Note: the PDK is modified. The flow below ran on IHP SG13G2 with a modified .lib file, in which the cells' delays, pin capacitances and power were randomly rescaled. The results are therefore not those of the original IHP SG13G2. The other PDK files (.lef, .gds, wire RC) are unchanged.

## src/rtl/scene_sequencer.sv

```systemverilog
// scene_sequencer: frame-rate game-state controller for the layer compositor.
// Sequences countdown, logo slide-out and head rise into RUN; tracks lane, coins, score.
module scene_sequencer #(
    parameter int COUNTDOWN_FRAMES = 5,
    parameter int LOGO_STEP        = 30,
    parameter int LOGO_END         = 640,
    parameter int HEAD_START       = 180,
    parameter int HEAD_STEP        = 17,
    parameter int HEAD_END         = 50,
    parameter int LANE_DX          = 100,
    parameter int LANE_STEP        = 50,
    parameter int COIN_START       = -50,
    parameter int COIN_END         = 60,
    parameter int HIT_POS          = 50
) (
    input  logic                    clk,
    input  logic                    rst,
    input  logic                    frame_tick,
    input  logic                    btn_left,
    input  logic                    btn_right,
    input  logic                    restart,
    output logic [1:0]              state,
    output logic signed [11:0]      logo_voffset,
    output logic signed [11:0]      head_hoffset,
    output logic signed [11:0]      head_voffset,
    output logic signed [11:0]      coin_prog,
    output logic [2:0][11:0]        coin_hoffset,
    output logic [2:0][11:0]        coin_voffset,
    output logic [2:0]              coin_visible,
    output logic [1:0]              lane,
    output logic [7:0]              score
);

    typedef enum logic [1:0] {
        S_COUNT = 2'd0,
        S_LOGO  = 2'd1,
        S_HEAD  = 2'd2,
        S_RUN   = 2'd3
    } state_t;

    localparam logic [15:0]        CNT_INIT = 16'(COUNTDOWN_FRAMES);
    localparam logic signed [11:0] LOGO_S   = 12'(LOGO_STEP);
    localparam logic signed [11:0] LOGO_E   = 12'(LOGO_END);
    localparam logic signed [11:0] HEAD_0   = 12'(HEAD_START);
    localparam logic signed [11:0] HEAD_S   = 12'(HEAD_STEP);
    localparam logic signed [11:0] HEAD_E   = 12'(HEAD_END);
    localparam logic signed [11:0] LDX      = 12'(LANE_DX);
    localparam logic signed [11:0] LSTEP    = 12'(LANE_STEP);
    localparam logic signed [11:0] COIN_0   = 12'(COIN_START);
    localparam logic signed [11:0] COIN_E   = 12'(COIN_END);
    localparam logic signed [11:0] HIT      = 12'(HIT_POS);

    state_t             st, st_nx;
    logic [15:0]        cnt, cnt_nx;
    logic signed [11:0] logo_nx, headh_nx, headv_nx, coin_nx;
    logic signed [11:0] target, diff, p;
    logic [2:0]         mask, mask_nx, lane_bit;
    logic [1:0]         lane_nx;
    logic [7:0]         score_nx;
    logic               pend_l, pend_r, pend_l_nx, pend_r_nx;
    logic               btn_l_q, btn_r_q, edge_l, edge_r, in_run;

    assign state        = st;
    assign in_run       = (st == S_RUN);
    assign edge_l       = btn_left & ~btn_l_q;
    assign edge_r       = btn_right & ~btn_r_q;
    assign lane_bit     = 3'b001 << lane;
    assign coin_visible = mask & {3{~coin_prog[11]}};
    assign diff         = target - head_hoffset;

    always_comb begin
        unique case (lane)
            2'd0:    target = -LDX;
            2'd2:    target = LDX;
            default: target = '0;
        endcase
    end

    // Coin replicas only start moving once progress is non-negative.
    always_comb begin
        p = coin_prog[11] ? 12'sd0 : coin_prog;
        coin_hoffset[2] = 12'sd200 - p;
        coin_hoffset[1] = 12'sd280;
        coin_hoffset[0] = 12'sd360 + p;
        for (int i = 0; i < 3; i++) begin
            coin_voffset[i] = 12'sd40 + p * 12'sd6;
        end
    end

    always_comb begin
        st_nx     = st;
        cnt_nx    = cnt;
        logo_nx   = logo_voffset;
        headh_nx  = head_hoffset;
        headv_nx  = head_voffset;
        coin_nx   = coin_prog;
        mask_nx   = mask;
        lane_nx   = lane;
        score_nx  = score;
        pend_l_nx = pend_l | (in_run & edge_l);
        pend_r_nx = pend_r | (in_run & edge_r);
        if (restart) begin
            st_nx     = S_COUNT;
            cnt_nx    = CNT_INIT;
            logo_nx   = '0;
            headh_nx  = '0;
            headv_nx  = HEAD_0;
            coin_nx   = COIN_0;
            mask_nx   = 3'b111;
            lane_nx   = 2'd1;
            score_nx  = '0;
            pend_l_nx = 1'b0;
            pend_r_nx = 1'b0;
        end else if (frame_tick) begin
            unique case (st)
                S_COUNT: begin
                    if (cnt != 16'd0) cnt_nx = cnt - 16'd1;
                    else              st_nx  = S_LOGO;
                end
                S_LOGO: begin
                    if (logo_voffset < LOGO_E) logo_nx = logo_voffset + LOGO_S;
                    else                       st_nx   = S_HEAD;
                end
                S_HEAD: begin
                    if (head_voffset > HEAD_E) begin
                        headv_nx = head_voffset - HEAD_S;
                    end else begin
                        st_nx   = S_RUN;
                        coin_nx = COIN_0;
                    end
                end
                S_RUN: begin
                    // Edges arriving on this very edge survive to the next tick.
                    pend_l_nx = edge_l;
                    pend_r_nx = edge_r;
                    if (pend_l && !pend_r && lane != 2'd0)
                        lane_nx = lane - 2'd1;
                    else if (pend_r && !pend_l && lane != 2'd2)
                        lane_nx = lane + 2'd1;
                    if (diff > LSTEP)       headh_nx = head_hoffset + LSTEP;
                    else if (diff < -LSTEP) headh_nx = head_hoffset - LSTEP;
                    else                    headh_nx = target;
                    if (coin_prog < 0) begin
                        coin_nx = '0;
                    end else if (coin_prog == COIN_E) begin
                        coin_nx = COIN_0;
                        mask_nx = (mask == 3'b000) ? 3'b111 : {mask[1:0], mask[2]};
                    end else begin
                        coin_nx = coin_prog + 12'sd1;
                    end
                    if (coin_prog == HIT && |(mask & lane_bit) &&
                        head_hoffset == target) begin
                        score_nx = (score == 8'hFF) ? score : score + 8'd1;
                        mask_nx  = mask & ~lane_bit;
                    end
                end
            endcase
        end
    end

    always_ff @(posedge clk or posedge rst) begin
        if (rst) begin
            st           <= S_COUNT;
            cnt          <= CNT_INIT;
            logo_voffset <= '0;
            head_hoffset <= '0;
            head_voffset <= HEAD_0;
            coin_prog    <= COIN_0;
            mask         <= 3'b111;
            lane         <= 2'd1;
            score        <= '0;
            pend_l       <= 1'b0;
            pend_r       <= 1'b0;
            btn_l_q      <= 1'b0;
            btn_r_q      <= 1'b0;
        end else begin
            st           <= st_nx;
            cnt          <= cnt_nx;
            logo_voffset <= logo_nx;
            head_hoffset <= headh_nx;
            head_voffset <= headv_nx;
            coin_prog    <= coin_nx;
            mask         <= mask_nx;
            lane         <= lane_nx;
            score        <= score_nx;
            pend_l       <= pend_l_nx;
            pend_r       <= pend_r_nx;
            btn_l_q      <= btn_left;
            btn_r_q      <= btn_right;
        end
    end

endmodule

```

## config.mk

```make
export PLATFORM = ihp-sg13g2
export DESIGN_NAME = scene_sequencer
export DESIGN_NICKNAME = d
export VERILOG_FILES = /design/src/rtl/scene_sequencer.sv
export SDC_FILE = /design/constraint.sdc
export NUM_CORES = 1
export LEC_CHECK = 0
export ABC_CLOCK_PERIOD_IN_PS = 3900
export BUFFER_PORTS_ARGS = -buffer_cell sg13g2_buf_4
export CORE_ASPECT_RATIO = 1.1
export CORE_MARGIN = 20
export CORE_UTILIZATION = 58
export CTS_BUF_LIST = sg13g2_buf_8
export CTS_CLUSTER_SIZE = 7
export DETAILED_ROUTE_END_ITERATION = 8
export LIB_FILES = /design/modified/sg13g2_stdcell_typ_1p20V_25C.lib
export PLACE_DENSITY = 0.83
export SYNTH_ARGS = -nofsm -noshare
export SYNTH_HDL_FRONTEND = slang
export SYNTH_SLANG_ARGS = --single-unit
```

## constraint.sdc

```tcl
create_clock -name clk -period 3.9 [get_ports clk]
set_clock_uncertainty 0.2 [all_clocks]
set_input_delay 0.78 -clock clk [delete_from_list [all_inputs] [get_ports clk]]
set_output_delay 0.78 -clock clk [all_outputs]
set_load 0.005 [all_outputs]
```

## ihp-sg13g2_excerpts/config.mk

```make
# Excerpt of ihp-sg13g2/config.mk
# The design's config.mk overrides what is set with ?=.
export DONT_USE_CELLS += \
sg13g2_lgcp_1 \
sg13g2_sighold \
sg13g2_slgcp_1 \
sg13g2_dfrbp_2
export CORE_MARGIN ?= 17.5
export PLACE_DENSITY ?= 0.65
export MIN_ROUTING_LAYER    ?= Metal2
export MAX_ROUTING_LAYER    ?= Metal5
```

## ihp-sg13g2_excerpts/tech.lef

```lef
# Excerpt of ihp-sg13g2/lef/sg13g2_tech.lef
LAYER Metal2
  TYPE ROUTING ;
  DIRECTION VERTICAL ;
  PITCH 0.48 ;
  WIDTH 0.20 ;
END Metal2
LAYER Metal3
  TYPE ROUTING ;
  DIRECTION HORIZONTAL ;
  PITCH 0.42 ;
  WIDTH 0.20 ;
END Metal3
LAYER Metal4
  TYPE ROUTING ;
  DIRECTION VERTICAL ;
  PITCH 0.48 ;
  WIDTH 0.20 ;
END Metal4
LAYER Metal5
  TYPE ROUTING ;
  DIRECTION HORIZONTAL ;
  PITCH 0.42 ;
  WIDTH 0.20 ;
END Metal5
# Excerpt of ihp-sg13g2/lef/sg13g2_stdcell.lef
SITE CoreSite
  CLASS CORE ;
  SIZE 0.48 BY 3.78 ;
END CoreSite
```

## ihp-sg13g2_excerpts/setRC.tcl

```tcl
# Excerpt of ihp-sg13g2/setRC.tcl
# Resistance in kohm and capacitance in pF, per um of wire. Final timing uses extracted values instead.
set_layer_rc -layer Metal2 -resistance 2.53519E-03 -capacitance 1.69121E-04
set_layer_rc -layer Metal3 -resistance 1.54329E-03 -capacitance 1.82832E-04
set_layer_rc -layer Metal4 -resistance 6.31424E-04 -capacitance 1.66454E-04
set_layer_rc -layer Metal5 -resistance 6.84051E-04 -capacitance 8.57431E-05
set_wire_rc -signal -resistance 2.07259E-03 -capacitance 1.73072E-04
set_wire_rc -clock -resistance 2.48603E-03 -capacitance 1.44812E-04
```

## ihp-sg13g2_excerpts/modified/cells.lib

```liberty
/* Modified .lib (not the original IHP SG13G2 values) */
/* Excerpt of the modified library that the flow read. It holds, for a selection of cell families,
   the type with the most instances after synthesis of run 1. Some cells of the worst setup path
   after synthesis of run 1 are included. Some of that path's arcs have their delay table, with only
   the index points near the path's slews and loads. Of an arc's conditions, only those that set its
   delay on the path are kept. The other tables are samples, cut to their first index points. Other
   cells, attributes and tables are omitted. */
/* /design/modified/sg13g2_stdcell_typ_1p20V_25C.lib (modified) */
library (sg13g2_stdcell_typ_1p20V_25C) {
  delay_model : table_lookup;
  capacitive_load_unit (1,pf);
  leakage_power_unit : "1pW";
  time_unit : "1ns";
  voltage_unit : "1V";
  nom_voltage : 1.2;
  power_lut_template (POWER_7x7ds1) {
    variable_1 : input_transition_time;
    variable_2 : total_output_net_capacitance;
  }
  lu_table_template (TIMING_DELAY_7x7ds1) {
    variable_1 : input_net_transition;
    variable_2 : total_output_net_capacitance;
  }
  power_lut_template (passive_POWER_7x1ds1) {
    variable_1 : input_transition_time;
  }
  cell (sg13g2_a21oi_1) {
    area : 9.072;
    cell_leakage_power : 125.925;
    pin (Y) {
      direction : "output";
      function : "!((A1*A2)+B1)";
    }
    pin (A1) {
      direction : "input";
      capacitance : 0.00343587;
    }
    pin (A2) {
      direction : "input";
      capacitance : 0.00347642;
    }
    pin (B1) {
      direction : "input";
      capacitance : 0.00328125;
    }
  }
  cell (sg13g2_a21oi_2) {
    area : 14.5152;
    pin (Y) {
      direction : "output";
      function : "!((A1*A2)+B1)";
      timing () {
        related_pin : "A2";
        timing_sense : negative_unate;
        timing_type : combinational;
        cell_rise (TIMING_DELAY_7x7ds1) {
          index_1 ("0.0186, 0.0966, 0.174");
          index_2 ("0.001, 0.0468");
          values ( \
            "0.0627243, 0.228439", \
            "0.0966148, 0.269193", \
            "0.116278, 0.30343" \
          );
        }
      }
    }
    pin (A1) {
      direction : "input";
      capacitance : 0.00662687;
    }
    pin (A2) {
      direction : "input";
      capacitance : 0.00693152;
    }
    pin (B1) {
      direction : "input";
      capacitance : 0.00642973;
    }
  }
  cell (sg13g2_and2_1) {
    area : 9.072;
    cell_leakage_power : 92.1987;
    pin (X) {
      direction : "output";
      function : "(A*B)";
      timing () {
        related_pin : "A";
        timing_sense : positive_unate;
        timing_type : combinational;
        cell_rise (TIMING_DELAY_7x7ds1) {
          index_1 ("0.0186, 0.0966, 0.174");
          index_2 ("0.001, 0.0234, 0.039");
          values ( \
            "0.078231, 0.159397, 0.210966", \
            "0.116215, 0.198529, 0.250009", \
            "0.141141, 0.22443, 0.276177" \
          );
        }
      }
    }
    pin (A) {
      direction : "input";
      capacitance : 0.00284767;
    }
    pin (B) {
      direction : "input";
      capacitance : 0.00284045;
    }
  }
  cell (sg13g2_buf_1) {
    area : 7.2576;
    cell_leakage_power : 89.3568;
    pin (X) {
      direction : "output";
      function : "A";
      timing () {
        related_pin : "A";
        timing_sense : positive_unate;
        timing_type : combinational;
        cell_rise (TIMING_DELAY_7x7ds1) {
          index_1 ("0.0966, 0.174, 0.3294");
          index_2 ("0.001, 0.0234");
          values ( \
            "0.102058, 0.18355", \
            "0.127659, 0.210058", \
            "0.163477, 0.249326" \
          );
        }
      }
    }
    pin (A) {
      direction : "input";
      capacitance : 0.00192388;
    }
  }
  cell (sg13g2_dfrbpq_1) {
    area : 48.9888;
    cell_leakage_power : 331.835;
    pin (Q) {
      direction : "output";
      function : "IQ";
      timing () {
        related_pin : "CLK";
        timing_sense : non_unate;
        timing_type : rising_edge;
        cell_rise (TIMING_DELAY_7x7ds1) {
          index_1 ("0.0186, 0.0966, 0.174");
          index_2 ("0.001, 0.0234");
          values ( \
            "0.17038, 0.241496", \
            "0.211332, 0.283075", \
            "0.239312, 0.310923" \
          );
        }
      }
    }
    pin (CLK) {
      direction : "input";
      capacitance : 0.0026312;
      internal_power () {
        rise_power (passive_POWER_7x1ds1) {
          index_1 ("0.0186, 0.0966");
          values ( \
            "0.0198842, 0.0191889" \
          );
        }
      }
    }
    pin (D) {
      direction : "input";
      capacitance : 0.00134864;
    }
    pin (RESET_B) {
      direction : "input";
      capacitance : 0.00483233;
    }
    ff (IQ,IQN) {
      clear : "RESET_B'";
      clocked_on : "CLK";
      next_state : "D";
    }
  }
  cell (sg13g2_inv_1) {
    area : 5.4432;
    cell_leakage_power : 63.6332;
    pin (Y) {
      direction : "output";
      function : "!(A)";
      timing () {
        related_pin : "A";
        timing_sense : negative_unate;
        timing_type : combinational;
        cell_rise (TIMING_DELAY_7x7ds1) {
          index_1 ("0.0186, 0.0966");
          index_2 ("0.001, 0.0234, 0.039");
          values ( \
            "0.0228268, 0.0942356, 0.142232", \
            "0.0442151, 0.141391, 0.1913" \
          );
        }
      }
    }
    pin (A) {
      direction : "input";
      capacitance : 0.00289612;
    }
  }
  cell (sg13g2_mux2_1) {
    area : 18.144;
    cell_leakage_power : 231.559;
    pin (X) {
      direction : "output";
      function : "(!S*A0)+(S*A1)";
      timing () {
        related_pin : "S";
        timing_sense : negative_unate;
        timing_type : combinational;
        when : "(A0 * !A1)";
        cell_fall (TIMING_DELAY_7x7ds1) {
          index_1 ("0.0966, 0.174, 0.3294");
          index_2 ("0.001, 0.0234");
          values ( \
            "0.249388, 0.345096", \
            "0.280236, 0.375772", \
            "0.324484, 0.420156" \
          );
        }
      }
    }
    pin (A0) {
      direction : "input";
      capacitance : 0.00308641;
    }
    pin (A1) {
      direction : "input";
      capacitance : 0.00320192;
    }
    pin (S) {
      direction : "input";
      capacitance : 0.00560584;
    }
  }
  cell (sg13g2_nand2_1) {
    area : 7.2576;
    cell_leakage_power : 85.3079;
    pin (Y) {
      direction : "output";
      function : "!(A*B)";
    }
    pin (A) {
      direction : "input";
      capacitance : 0.00239532;
    }
    pin (B) {
      direction : "input";
      capacitance : 0.00247184;
    }
  }
  cell (sg13g2_nand2b_1) {
    area : 9.072;
    pin (Y) {
      direction : "output";
      function : "!(!A_N*B)";
      timing () {
        related_pin : "B";
        timing_sense : negative_unate;
        timing_type : combinational;
        cell_fall (TIMING_DELAY_7x7ds1) {
          index_1 ("0.0186, 0.0966");
          index_2 ("0.001, 0.0234, 0.039");
          values ( \
            "0.0533761, 0.186833, 0.277011", \
            "0.0862484, 0.236832, 0.328314" \
          );
        }
      }
    }
    pin (A_N) {
      direction : "input";
      capacitance : 0.00186101;
    }
    pin (B) {
      direction : "input";
      capacitance : 0.00251106;
    }
  }
  cell (sg13g2_nor2_1) {
    area : 7.2576;
    cell_leakage_power : 91.2159;
    pin (Y) {
      direction : "output";
      function : "!(A+B)";
      timing () {
        related_pin : "A";
        timing_sense : negative_unate;
        timing_type : combinational;
        cell_rise (TIMING_DELAY_7x7ds1) {
          index_1 ("0.0186, 0.0966");
          index_2 ("0.001, 0.0234, 0.039");
          values ( \
            "0.0541128, 0.223063, 0.338878", \
            "0.0846377, 0.263212, 0.379416" \
          );
        }
      }
      internal_power () {
        related_pin : "B";
        rise_power (POWER_7x7ds1) {
          index_1 ("0.0186, 0.0966");
          index_2 ("0.001, 0.0234");
          values ( \
            "0.00259791, 0.00308382", \
            "0.00250089, 0.00278923" \
          );
        }
      }
    }
    pin (A) {
      direction : "input";
      capacitance : 0.00243254;
    }
    pin (B) {
      direction : "input";
      capacitance : 0.00233525;
    }
  }
  cell (sg13g2_o21ai_1) {
    area : 9.072;
    cell_leakage_power : 145.636;
    pin (Y) {
      direction : "output";
      function : "!((A1+A2)*B1)";
      timing () {
        related_pin : "A2";
        timing_sense : negative_unate;
        timing_type : combinational;
        cell_rise (TIMING_DELAY_7x7ds1) {
          index_1 ("0.0186, 0.0966, 0.174");
          index_2 ("0.001, 0.0234, 0.039");
          values ( \
            "0.0707654, 0.2618, 0.391721", \
            "0.106356, 0.30491, 0.435256", \
            "0.131336, 0.347022, 0.477898" \
          );
        }
      }
    }
    pin (A1) {
      direction : "input";
      capacitance : 0.00256238;
    }
    pin (A2) {
      direction : "input";
      capacitance : 0.00253886;
    }
    pin (B1) {
      direction : "input";
      capacitance : 0.00243932;
    }
  }
  cell (sg13g2_or2_1) {
    area : 9.072;
    cell_leakage_power : 87.3202;
    pin (X) {
      direction : "output";
      function : "(A+B)";
      timing () {
        related_pin : "A";
        timing_sense : positive_unate;
        timing_type : combinational;
        cell_rise (TIMING_DELAY_7x7ds1) {
          index_1 ("0.0186, 0.0966");
          index_2 ("0.001, 0.0234, 0.039");
          values ( \
            "0.0789134, 0.171277, 0.232084", \
            "0.130943, 0.224039, 0.28492" \
          );
        }
      }
    }
    pin (A) {
      direction : "input";
      capacitance : 0.00234531;
    }
    pin (B) {
      direction : "input";
      capacitance : 0.00218226;
    }
  }
  cell (sg13g2_tiehi) {
    area : 7.2576;
    cell_leakage_power : 54.0015;
    pin (L_HI) {
      direction : "output";
      function : "1";
    }
  }
  cell (sg13g2_xnor2_1) {
    area : 14.5152;
    cell_leakage_power : 165.552;
    pin (Y) {
      direction : "output";
      function : "!(A^B)";
      timing () {
        related_pin : "B";
        timing_sense : non_unate;
        timing_type : combinational;
        cell_rise (TIMING_DELAY_7x7ds1) {
          index_1 ("0.0186, 0.0966, 0.174");
          index_2 ("0.001, 0.0234, 0.039");
          values ( \
            "0.065996, 0.252294, 0.378326", \
            "0.105615, 0.302712, 0.42915", \
            "0.130462, 0.350696, 0.478491" \
          );
        }
      }
      internal_power () {
        related_pin : "B";
        rise_power (POWER_7x7ds1) {
          index_1 ("0.0186, 0.0966");
          index_2 ("0.001, 0.0234, 0.039");
          values ( \
            "0.0133638, 0.0133083, 0.0130051", \
            "0.0127973, 0.0130622, 0.0129978" \
          );
        }
      }
    }
    pin (A) {
      direction : "input";
      capacitance : 0.0053407;
    }
    pin (B) {
      direction : "input";
      capacitance : 0.00483389;
    }
  }
}
```

Results with the modified .lib:
### After elaboration in Yosys (flattened, before gate mapping)

Cells that the tools add are included.

| storage, ports and cells | value |
|---|---|
| memories kept | 0 |
| bits in latches | 0 |
| register bits | 83 |
| RAM bits | 0 |
| bits in read-only memories | 0 |

| cells by class | value |
|---|---|
| equal/unequal tests | 14 |
| $mul | 1 |
| $lt $le $gt $ge | 5 |
| bitwise gates (word level) | 13 |
| reduce and logical (&&, ||, !) cells | 36 |
| $add $sub $neg | 13 |
| mux-type cells | 54 |
| div/mod/pow operators | 0 |
| shift operators | 1 |

Operators with widths:

| cell | number |
|---|---|
| $mux W12 | 18 |
| $mux W16 | 4 |
| $pmux W12 S2 | 2 |
| $mux W8 | 5 |
| $eq A12 B7 Y1 const B | 2 |
| $gt A12 B7 Y1 const B | 2 |
| $mux W3 | 7 |
| $mux W2 | 10 |
| $reduce_bool A2 Y1 | 10 |
| $reduce_bool A16 Y1 | 1 |
| $sub A16 B1 Y16 const B | 1 |
| $reduce_and A3 Y1 | 5 |
| $add A12 B2 Y12 const B | 1 |
| $add A12 B6 Y12 const B | 1 |
| $add A12 B7 Y12 const B | 1 |
| $add A7 B12 Y12 const A | 1 |
| $add A9 B11 Y12 const A | 1 |
| $eq A12 B12 Y1 | 1 |
| $lt A12 B1 Y1 const B | 1 |
| $lt A12 B11 Y1 const B | 1 |
| $lt A12 B7 Y1 const B | 1 |
| $sub A12 B12 Y12 | 1 |
| $sub A12 B6 Y12 const B | 1 |
| $sub A12 B7 Y12 const B | 1 |
| 30 further kinds | 58 |

### Logic depth before layout (Yosys ltp)

Gate-level depths: netlist of run 1.

| logic depth | value |
|---|---|
| depth after elaboration | 9 |
| mapped depth | 15 |

### Worst setup path before layout of run 1

Ideal clock, no wire load.

| timing | value |
|---|---|
| path kind | register to output |
| start point | register coin_prog[0] |
| end point | output port coin_voffset[23] in the netlist's numbering |
| setup slack | 0.763 ns |
| path buffers | 3 |
| arrival time | 2.157 ns |
| stages on the path, launching flop included | 15 |
| cell sequence | dfrbpq_1 buf_2 nand2b_1 buf_4 a21oi_2 a21oi_1 nand2b_1 o21ai_1 mux2_1 xnor2_1 nand2_1 nor2_1 nor2b_1 xnor2_1 buf_1 |

RTL lines:

| item | RTL line | RTL |
|---|---|---|
| from (decl) | 26 | `output logic signed [11:0] coin_prog,` |
| from (signal assigned) | 182 | `coin_prog <= coin_nx;` |
| to (decl) | 28 | `output logic [2:0][11:0] coin_voffset,` |

### Use of the excerpt's cells after synthesis of run 1

Instances and area:

| library cell | number | total area (µm²) |
|---|---|---|
| nor2_1 | 134 | 972.5 |
| buf_1 | 86 | 624.2 |
| dfrbpq_1 | 81 | 3968.1 |
| nand2_1 | 60 | 435.5 |
| o21ai_1 | 53 | 480.8 |
| xnor2_1 | 52 | 754.8 |
| a21oi_1 | 51 | 462.7 |
| inv_1 | 43 | 234.1 |
| nand2b_1 | 19 | 172.4 |
| and2_1 | 16 | 145.2 |
| or2_1 | 13 | 117.9 |
| mux2_1 | 11 | 199.6 |
| a21oi_2 | 5 | 72.6 |
| tiehi | 1 | 7.3 |
| other types (26) | 251 | 2993.1 |
| all cells | 876 | 11640.5 |

### Slew, load and delay along the worst setup path after synthesis of run 1

Ideal clock, no wire load.

| launch | value |
|---|---|
| path kind | register to output |
| clock arrival at the launching flip-flop | 0.0000 ns |

Arcs:

| library cell | arc | edges | input transition (ns) | fanout | load capacitance (pF) | cell delay (ns) |
|---|---|---|---|---|---|---|
| dfrbpq_1 | CLK->Q | rise->rise | 0.0000 | 2 | 0.0073 | 0.1805 |
| buf_2 | A->X | rise->rise | 0.0449 | 7 | 0.0204 | 0.1213 |
| nand2b_1 | B->Y | rise->fall | 0.0659 | 1 | 0.0030 | 0.0862 |
| buf_4 | A->X | fall->fall | 0.0527 | 7 | 0.0228 | 0.1156 |
| a21oi_2 | A2->Y | fall->rise | 0.0409 | 2 | 0.0069 | 0.0940 |
| a21oi_1 | A2->Y | rise->fall | 0.0755 | 2 | 0.0053 | 0.1032 |
| nand2b_1 | A_N->Y | fall->fall | 0.0747 | 3 | 0.0080 | 0.1632 |
| o21ai_1 | A2->Y | fall->rise | 0.0922 | 2 | 0.0082 | 0.1683 |
| mux2_1 | S->X | rise->fall | 0.1505 | 1 | 0.0048 | 0.2871 |
| xnor2_1 | B->Y | fall->rise | 0.0598 | 1 | 0.0026 | 0.1004 |
| nand2_1 | B->Y | rise->fall | 0.0913 | 2 | 0.0078 | 0.1269 |
| nor2_1 | A->Y | fall->rise | 0.0922 | 2 | 0.0067 | 0.1282 |
| nor2b_1 | B_N->Y | rise->rise | 0.1176 | 1 | 0.0048 | 0.1728 |
| xnor2_1 | B->Y | rise->rise | 0.0924 | 3 | 0.0089 | 0.1727 |
| buf_1 | A->X | rise->rise | 0.1562 | 1 | 0.0050 | 0.1365 |

| end of the path | value |
|---|---|
| arrival time | 2.1568 ns |
| data required time | 2.9200 ns |
| setup slack | 0.7632 ns |

Results with the modified .lib:
==> impl_metrics.ini, run 1 <==
[job]
max-cap-violations = 0

[run_status]
failed_checks = fanout limit
status = finished, violations left

[cells_and_area]
utilization_pct = 69.2
syn_to_final_growth_pct = 15.2
multi_input_comb_area_um2 = 6240
num_antenna_cells = 0
nets = 995
filler_cell_count = 1010
layout-drive-gt1-share_pct = 16.4
area.sequential_um2 = 3970

[critical_path]
worst_path_largest_cell_delay_ps = 300
path_cells = nand2b_2 -> a21oi_2 -> a21oi_1 -> nand2b_1 -> o21ai_1 -> mux2_1 -> xnor2_1 -> nand2_1 -> nor2_1 -> nor2b_1 -> xnor2_1 -> buf_4
worstPathArrival_ps = 2680
cpMostUsedCell = sg13g2_xnor2_1
cp_endpoint_kind = primary output
path_buf_inv = 1
critical_path_required_ps = 2920
critical_path.top_delay_family = simple AND/OR/NAND/NOR gates
path_max_fanout = 8
worstReg2RegStart = lane[0]
category_of_the_most_critical_setup_path = flip-flop to primary output
worstSetupStartpoint = coin_prog[1]
cp_slowest_cell = sg13g2_mux2_1
critical_path_start_type = flip-flop

[global_routing]
wire_length_of_the_first_global_routing_pass_um = 37100
grt_util_metal4_pct = 0
largest_net_degree_at_the_start_of_global_routing = 17
vias_in_the_first_global_route = 5866
grt.metal3_usage_pct = 14.5
antenna_found_initial = 0
track_usage_pct = 9.41
global_route_metal2_usage_pct = 24.3
top_usage_layer = Metal2
globalRouteOverflowTotal = 0

[clock_tree]
cts_buffers = 17
cts_htree_levels = 4
tritoncts_clock_tree = done
cts_root_buf = sg13g2_buf_8
clkTransAtPathRegs_ps = 40
worst_skew_pair_later_pin_latency_ps = 280
clock-sinks = 81
cts_max_path_buffers = 2

[route]
routed-via-count = 5905
route.layer.metal2.wl_um = 12300
drc = 0
wl_um = 23300
post_drt_via_cell_ratio = 5.89
metal3_length_um = 10300
postRouteAntennaNets = 0
drt_iter0_markers = 311
wl_per_cell_um = 23.3
detailedRoute.firstPassIterationCount = 4
metal4_wirelength_um = 673

[timing]
drv_slew = 0
fin_ws_ps = 237
hold_ws_ps = 124
slew-limit-headroom_pct = 77.8
timing.setup.tns_ps = 0
worst-slew-pin-transition_ps = 557
setup_viol_count_final = 0
finalCriticalPeriod_ps = 3660
fmax_mhz = 273
hold_viol = 0
final.period_utilization_pct = 93.9
max_fanout_violation_count = 1

[worst_hold_path]
holdCritPathClass = flip-flop to flip-flop
min_from = cnt[15]

[logic_synthesis]
ys_seq_area_share_pct = 34.1
dominantRegCellSynth = sg13g2_dfrbpq_1
avgSynthCellArea_um2 = 13.3
synthesis.area_um2 = 11600
synthesis.instances = 876
synthesis.yosys.warnings = 1
yosysUniqueCellTypes = 40
synth-seq-cells = 81

[placement]
gp_congestion = 0.579
dpl.hpwl_um = 18900
post-place-ws_ps = 387
count_of_port_buffers_added_during_placement = 123

[die]
chipWidth_um = 175
die_h_um = 189
rows = 38
die_area_um2 = 33000
taps = 0
initial_core_util_pct = 60.1
core_area_um2 = 19400
boundaryPins = 141

[power]
peakVddDrop_uv = 5490
p_leak_nw = 403
power.density_cell_area_nw_per_um2 = 201
totalPowerFinal_w = 0.00270
layout make-up:
cell class              instances  share of cell area [%]
tie cells                      17                   0.920
flip-flops and latches         81                    29.6
inverters                      44                    1.80
multi-input cells             626                    46.5
clock inverters                15                   0.609
repair buffers                202                    17.6
clock buffers                  17                    2.99
power by group:
| group | internal [W] | switching, W | total, W |
|---|---|---|---|
| combinational | 0.0000405 | 0.0000392 | 0.0000799 |
| sequential | 0.00206 | 0.0000102 | 0.00207 |
| clock | 0.000341 | 0.000210 | 0.000551 |
cells in the final DEF, fill, tap and decap left out, types with 13 or more instances in the layout:
cell | Yosys | layout
sg13g2_nor2_1 | 134 | 134
sg13g2_buf_4 | 10 | 123
sg13g2_dfrbpq_1 | 81 | 81
sg13g2_buf_1 | 86 | 79
sg13g2_nand2_1 | 60 | 60
sg13g2_inv_1 | 43 | 58
sg13g2_o21ai_1 | 53 | 53
sg13g2_xnor2_1 | 52 | 52
sg13g2_a21oi_1 | 51 | 51
sg13g2_nor3_1 | 44 | 44
sg13g2_nor2b_1 | 24 | 24
sg13g2_xor2_1 | 19 | 19
sg13g2_nand2b_1 | 19 | 18
sg13g2_nand3_1 | 18 | 18
sg13g2_a22oi_1 | 17 | 17
sg13g2_buf_8 | 9 | 17
sg13g2_and2_1 | 16 | 16
sg13g2_tielo | 1 | 14
sg13g2_or2_1 | 13 | 13
metal layers:
metal | vias up | part of all wire, %
Metal5 | - | 0
Metal1 | 3137 | -
Metal4 | 0 | 2.9
Metal3 | 135 | 44
Metal2 | 2633 | 53
repair_timing:
item,CTS,global route
hold buffers,0,0
resized for setup,0,1
hold endpoints to repair,0,0
endpoints found under the setup margin,0,6
setup buffers,0,5
tightest hold or removal path, cell delays in order, from the launching register on:
cell	delay [ps]
sg13g2_dfrbpq_1	190
sg13g2_inv_1	50
sg13g2_nor3_1	50
per-stage QoR:
stage / instances / area (µm²)
finish: 1002 / 13400
global route: 1002 / 13400
CTS: 997 / 13400
detailed placement: 965 / 12900
global placement: 965 / 12900
floorplan: 891 / 11800
cells in the mapped netlist, drive strengths merged (16+ instances only):
master,count,area [µm²]
a21oi,56,535
xnor2,52,755
nor2b,26,243
nand2b,19,172
nand2,64,479
dfrbpq,81,3970
a22oi,17,184
inv,44,241
nand3,18,163
xor2,19,276
o21ai,53,481
and2,16,145
buf,123,1180
nor3,47,448
nor2,139,1030
registers in the layout (all words and copies together), names as in the netlist:
signal and flops:
coin_prog 12, score 8, pend_r 1, btn_l_q 1, cnt 16, head_hoffset 11, pend_l 1, lane 2
logo_voffset 11, head_voffset 12, state 2, btn_r_q 1, mask 3
kinds of logic after synthesis:
kind of cell	Yosys count	share of synthesized area, %
and+or+nand+nor	395	29.8
buffers and inverters	167	12.2
AOI/OAI and AO/OA	148	12.9
DFF	81	34.1
xor gates and xnor gates	71	8.85
muxes	12	2.04
other	2	0.125
path summary, 6_finish.rpt:
path | endpoint | slack [ps] | cells past startpoint
worst max-delay path | coin_voffset[35] | 240 | 12
worst min-delay path | cnt[15] | 120 | 2
worst max register to register | head_hoffset[6] | 650 | 14
worst min register to register | cnt[15] | 120 | 2
max in group asynchronous | coin_prog[4] | 1960 | 5
min in group asynchronous | score[7] | 620 | 2
No activity file was read; power rests on OpenSTA's default activity.
==> run 2, diff against run 1 <==
--- a/config.mk
+++ b/config.mk
@@ -5,7 +5,7 @@
 export SDC_FILE = /design/constraint.sdc
 export NUM_CORES = 1
 export LEC_CHECK = 0
-export ABC_CLOCK_PERIOD_IN_PS = 3900
+export ABC_CLOCK_PERIOD_IN_PS = 3450
 export BUFFER_PORTS_ARGS = -buffer_cell sg13g2_buf_4
 export CORE_ASPECT_RATIO = 1.1
 export CORE_MARGIN = 20
==> constraint.sdc (replaced) <==
create_clock -name clk -period 3.45 [get_ports clk]
set_clock_uncertainty 0.2 [all_clocks]
set_input_delay 0.69 -clock clk [delete_from_list [all_inputs] [get_ports clk]]
set_output_delay 0.69 -clock clk [all_outputs]
set_load 0.005 [all_outputs]
Results with the modified .lib:
==> run 2 against run 1 <==
Against the previous run:
- the flow still finishes with violations (fanout limit)
- die area stayed put
- sequential share of layout area fell by 0.36 points
- total power is 13% higher
- core utilization up 0.99 points
- clock power grew 13%
- final cell count rose by 2.1%
- setup slack got worse by 150 ps
- critical path type unchanged
- highest routed layer unchanged
==> impl_metrics.ini, run 2 (synthesis gave the netlist of run 1 again) <==
[timing]
final.period_utilization_pct = 97.6
setup_viol_count_final = 0
max_fanout_violation_count = 1
hold_ws_ps = 118
worst-slew-pin-transition_ps = 395
rsz_0062_raised_after_global_routing = true
finalCriticalPeriod_ps = 3370
hold_viol = 0
fmax_mhz = 297
slew-limit-headroom_pct = 84.3
timing.setup.tns_ps = 0
drv_slew = 0

[power]
total_switching_power_w = 0.000293
comb_power_share_pct = 3.0
peakVddDrop_uv = 5680
switching_share_pct = 9.60
p_leak_nw = 401
power.internal_w = 0.00276
clock_power_share_pct = 20.4
seq_power_share_pct = 76.6
power.density_cell_area_nw_per_um2 = 224

[cells_and_area]
area.sequential_um2 = 3980
num_antenna_cells = 0
largest_register_ff_count = 16
nets = 1016
syn_to_final_growth_pct = 16.9
layout-drive-gt1-share_pct = 17.4
stdcell_area_um2 = 13600
finish.cell_count_without_fillers = 1023
reg.largest.list = cnt: 16 flops, coin_prog: 12 flops, head_voffset: 12 flops
multi_input_comb_area_um2 = 6260
utilization_pct = 70.2
regMostFlops = cnt
filler_cell_count = 960
layout_commonest_cell = sg13g2_nor2_1
most_frequent_cells_in_the_layout = sg13g2_nor2_1, sg13g2_buf_4, sg13g2_buf_1

[critical_path]
cp_endpoint_kind = primary output
worstPathArrival_ps = 2480
category_of_the_most_critical_setup_path = flip-flop to primary output
cp_slowest_cell = sg13g2_dfrbpq_2
critical_path_required_ps = 2560
path_cells = buf_2 -> o21ai_1 -> a21oi_2 -> nor2_2 -> xnor2_1 -> nand3_1 -> nor3_2 -> nand3_1 -> nor2_2 -> nor2b_2 -> xnor2_1 -> buf_4
path_max_fanout = 7
path_buf_inv = 2
worst_path_largest_cell_delay_ps = 230
critical_path.top_delay_family = simple AND/OR/NAND/NOR gates
critical_path_start_type = flip-flop

[route]
wl_um = 24000
drc = 0
route.layer.metal2.wl_um = 12800
postRouteAntennaNets = 0
wl_per_cell_um = 23.5
metal3_length_um = 10400
routed-via-count = 6052
post_drt_via_cell_ratio = 5.92
drt_iter0_markers = 321
metal4_wirelength_um = 786
detailedRoute.firstPassIterationCount = 4

[clock_tree]
cts_max_path_buffers = 2
cts_root_buf = sg13g2_buf_8
clock-sinks = 81
postCtsHoldBufs = 0
clkTransAtPathRegs_ps = 40
cts_htree_levels = 4
worst_skew_pair_later_pin_latency_ps = 270
tritoncts_clock_tree = done
cts_buffers = 17

[die]
boundaryPins = 141
die_area_um2 = 33000
rows = 38
taps = 0
core_area_um2 = 19400
die_h_um = 189
chipWidth_um = 175
initial_core_util_pct = 60.1

[global_routing]
largest_net_degree_at_the_start_of_global_routing = 17
antenna_found_initial = 0
vias_in_the_first_global_route = 5961
globalRouteOverflowTotal = 0
track_usage_pct = 9.66
wire_length_of_the_first_global_routing_pass_um = 38000

[placement]
postPlaceCellArea_um2 = 13000
numPlacedInstances = 973
gp_congestion = 0.576
dpl.hpwl_um = 19000
count_of_port_buffers_added_during_placement = 123

[run_status]
failed_checks = fanout limit
status = finished, violations left

[worst_hold_path]
holdCritPathClass = flip-flop to flip-flop

[job]
max-cap-violations = 0
[run 2: changes by cell type in the layout (fill, tap and decap cells not counted), sizes merged]
cell  previous run  this run
buf            219       240
[run 2: path summary, 6_finish.rpt]
path	start	to	slack, ps	cells after the start
worst max-delay path	coin_prog[2]	coin_voffset[35]	80	12
worst min-delay path	cnt[15]	cnt[15]	120	2
worst max register to register	lane[0]	head_hoffset[7]	320	12
worst min register to register	cnt[15]	cnt[15]	120	2
max in group asynchronous	rst	coin_prog[1]	1640	5
min in group asynchronous	rst	score[2]	520	2
[run 2: power groups by stage]
stage	clock (W)	combinational, W	sequential [W]
after detailed placement	0	0.0000902	0.00236
after global placement	0	0.0000885	0.00236
after floorplan	0	0.0000633	0.00236
after CTS	0.000633	0.0000906	0.00234
after global routing	0.000670	0.000101	0.00234
final	0.000623	0.0000904	0.00234
[run 2: final cells by class]
| class | count | share of cell area (%) |
|---|---|---|
| inverters | 44 | 1.77 |
| flip-flops and latches | 81 | 29.2 |
| multi-input cells | 626 | 46.0 |
| repair buffers | 223 | 18.6 |
| clock buffers | 17 | 2.95 |
| clock inverters | 15 | 0.600 |
| tie cells | 17 | 0.907 |
[run 2: worst min-delay path, cell delays in order, from the launching register on]
cell and delay (ps):
sg13g2_dfrbpq_1 180, sg13g2_inv_1 50, sg13g2_nor3_1 50
[run 2: metrics by stage]
stage	total power, W	worst slack [ps]
floorplan	0.00243	403
global placement	0.00245	195
detailed placement	0.00245	91.4
CTS	0.00306	36.7
global route	0.00311	-153
finish	0.00305	83.5
[run 2: repair_timing]
action                                  CTS  global route
pin swaps                                 3            10
setup buffers                             6            13
gates resized for setup                   6             8
endpoints found under the setup margin    6             9
[run 2: metal layers]
layer	GRT usage [%]	up-vias	share of wire, %
Metal1	-	3174	-
Metal2	25.0	2715	53
Metal3	14.7	163	43
Metal4	0.176	0	3.3
Metal5	0	-	0
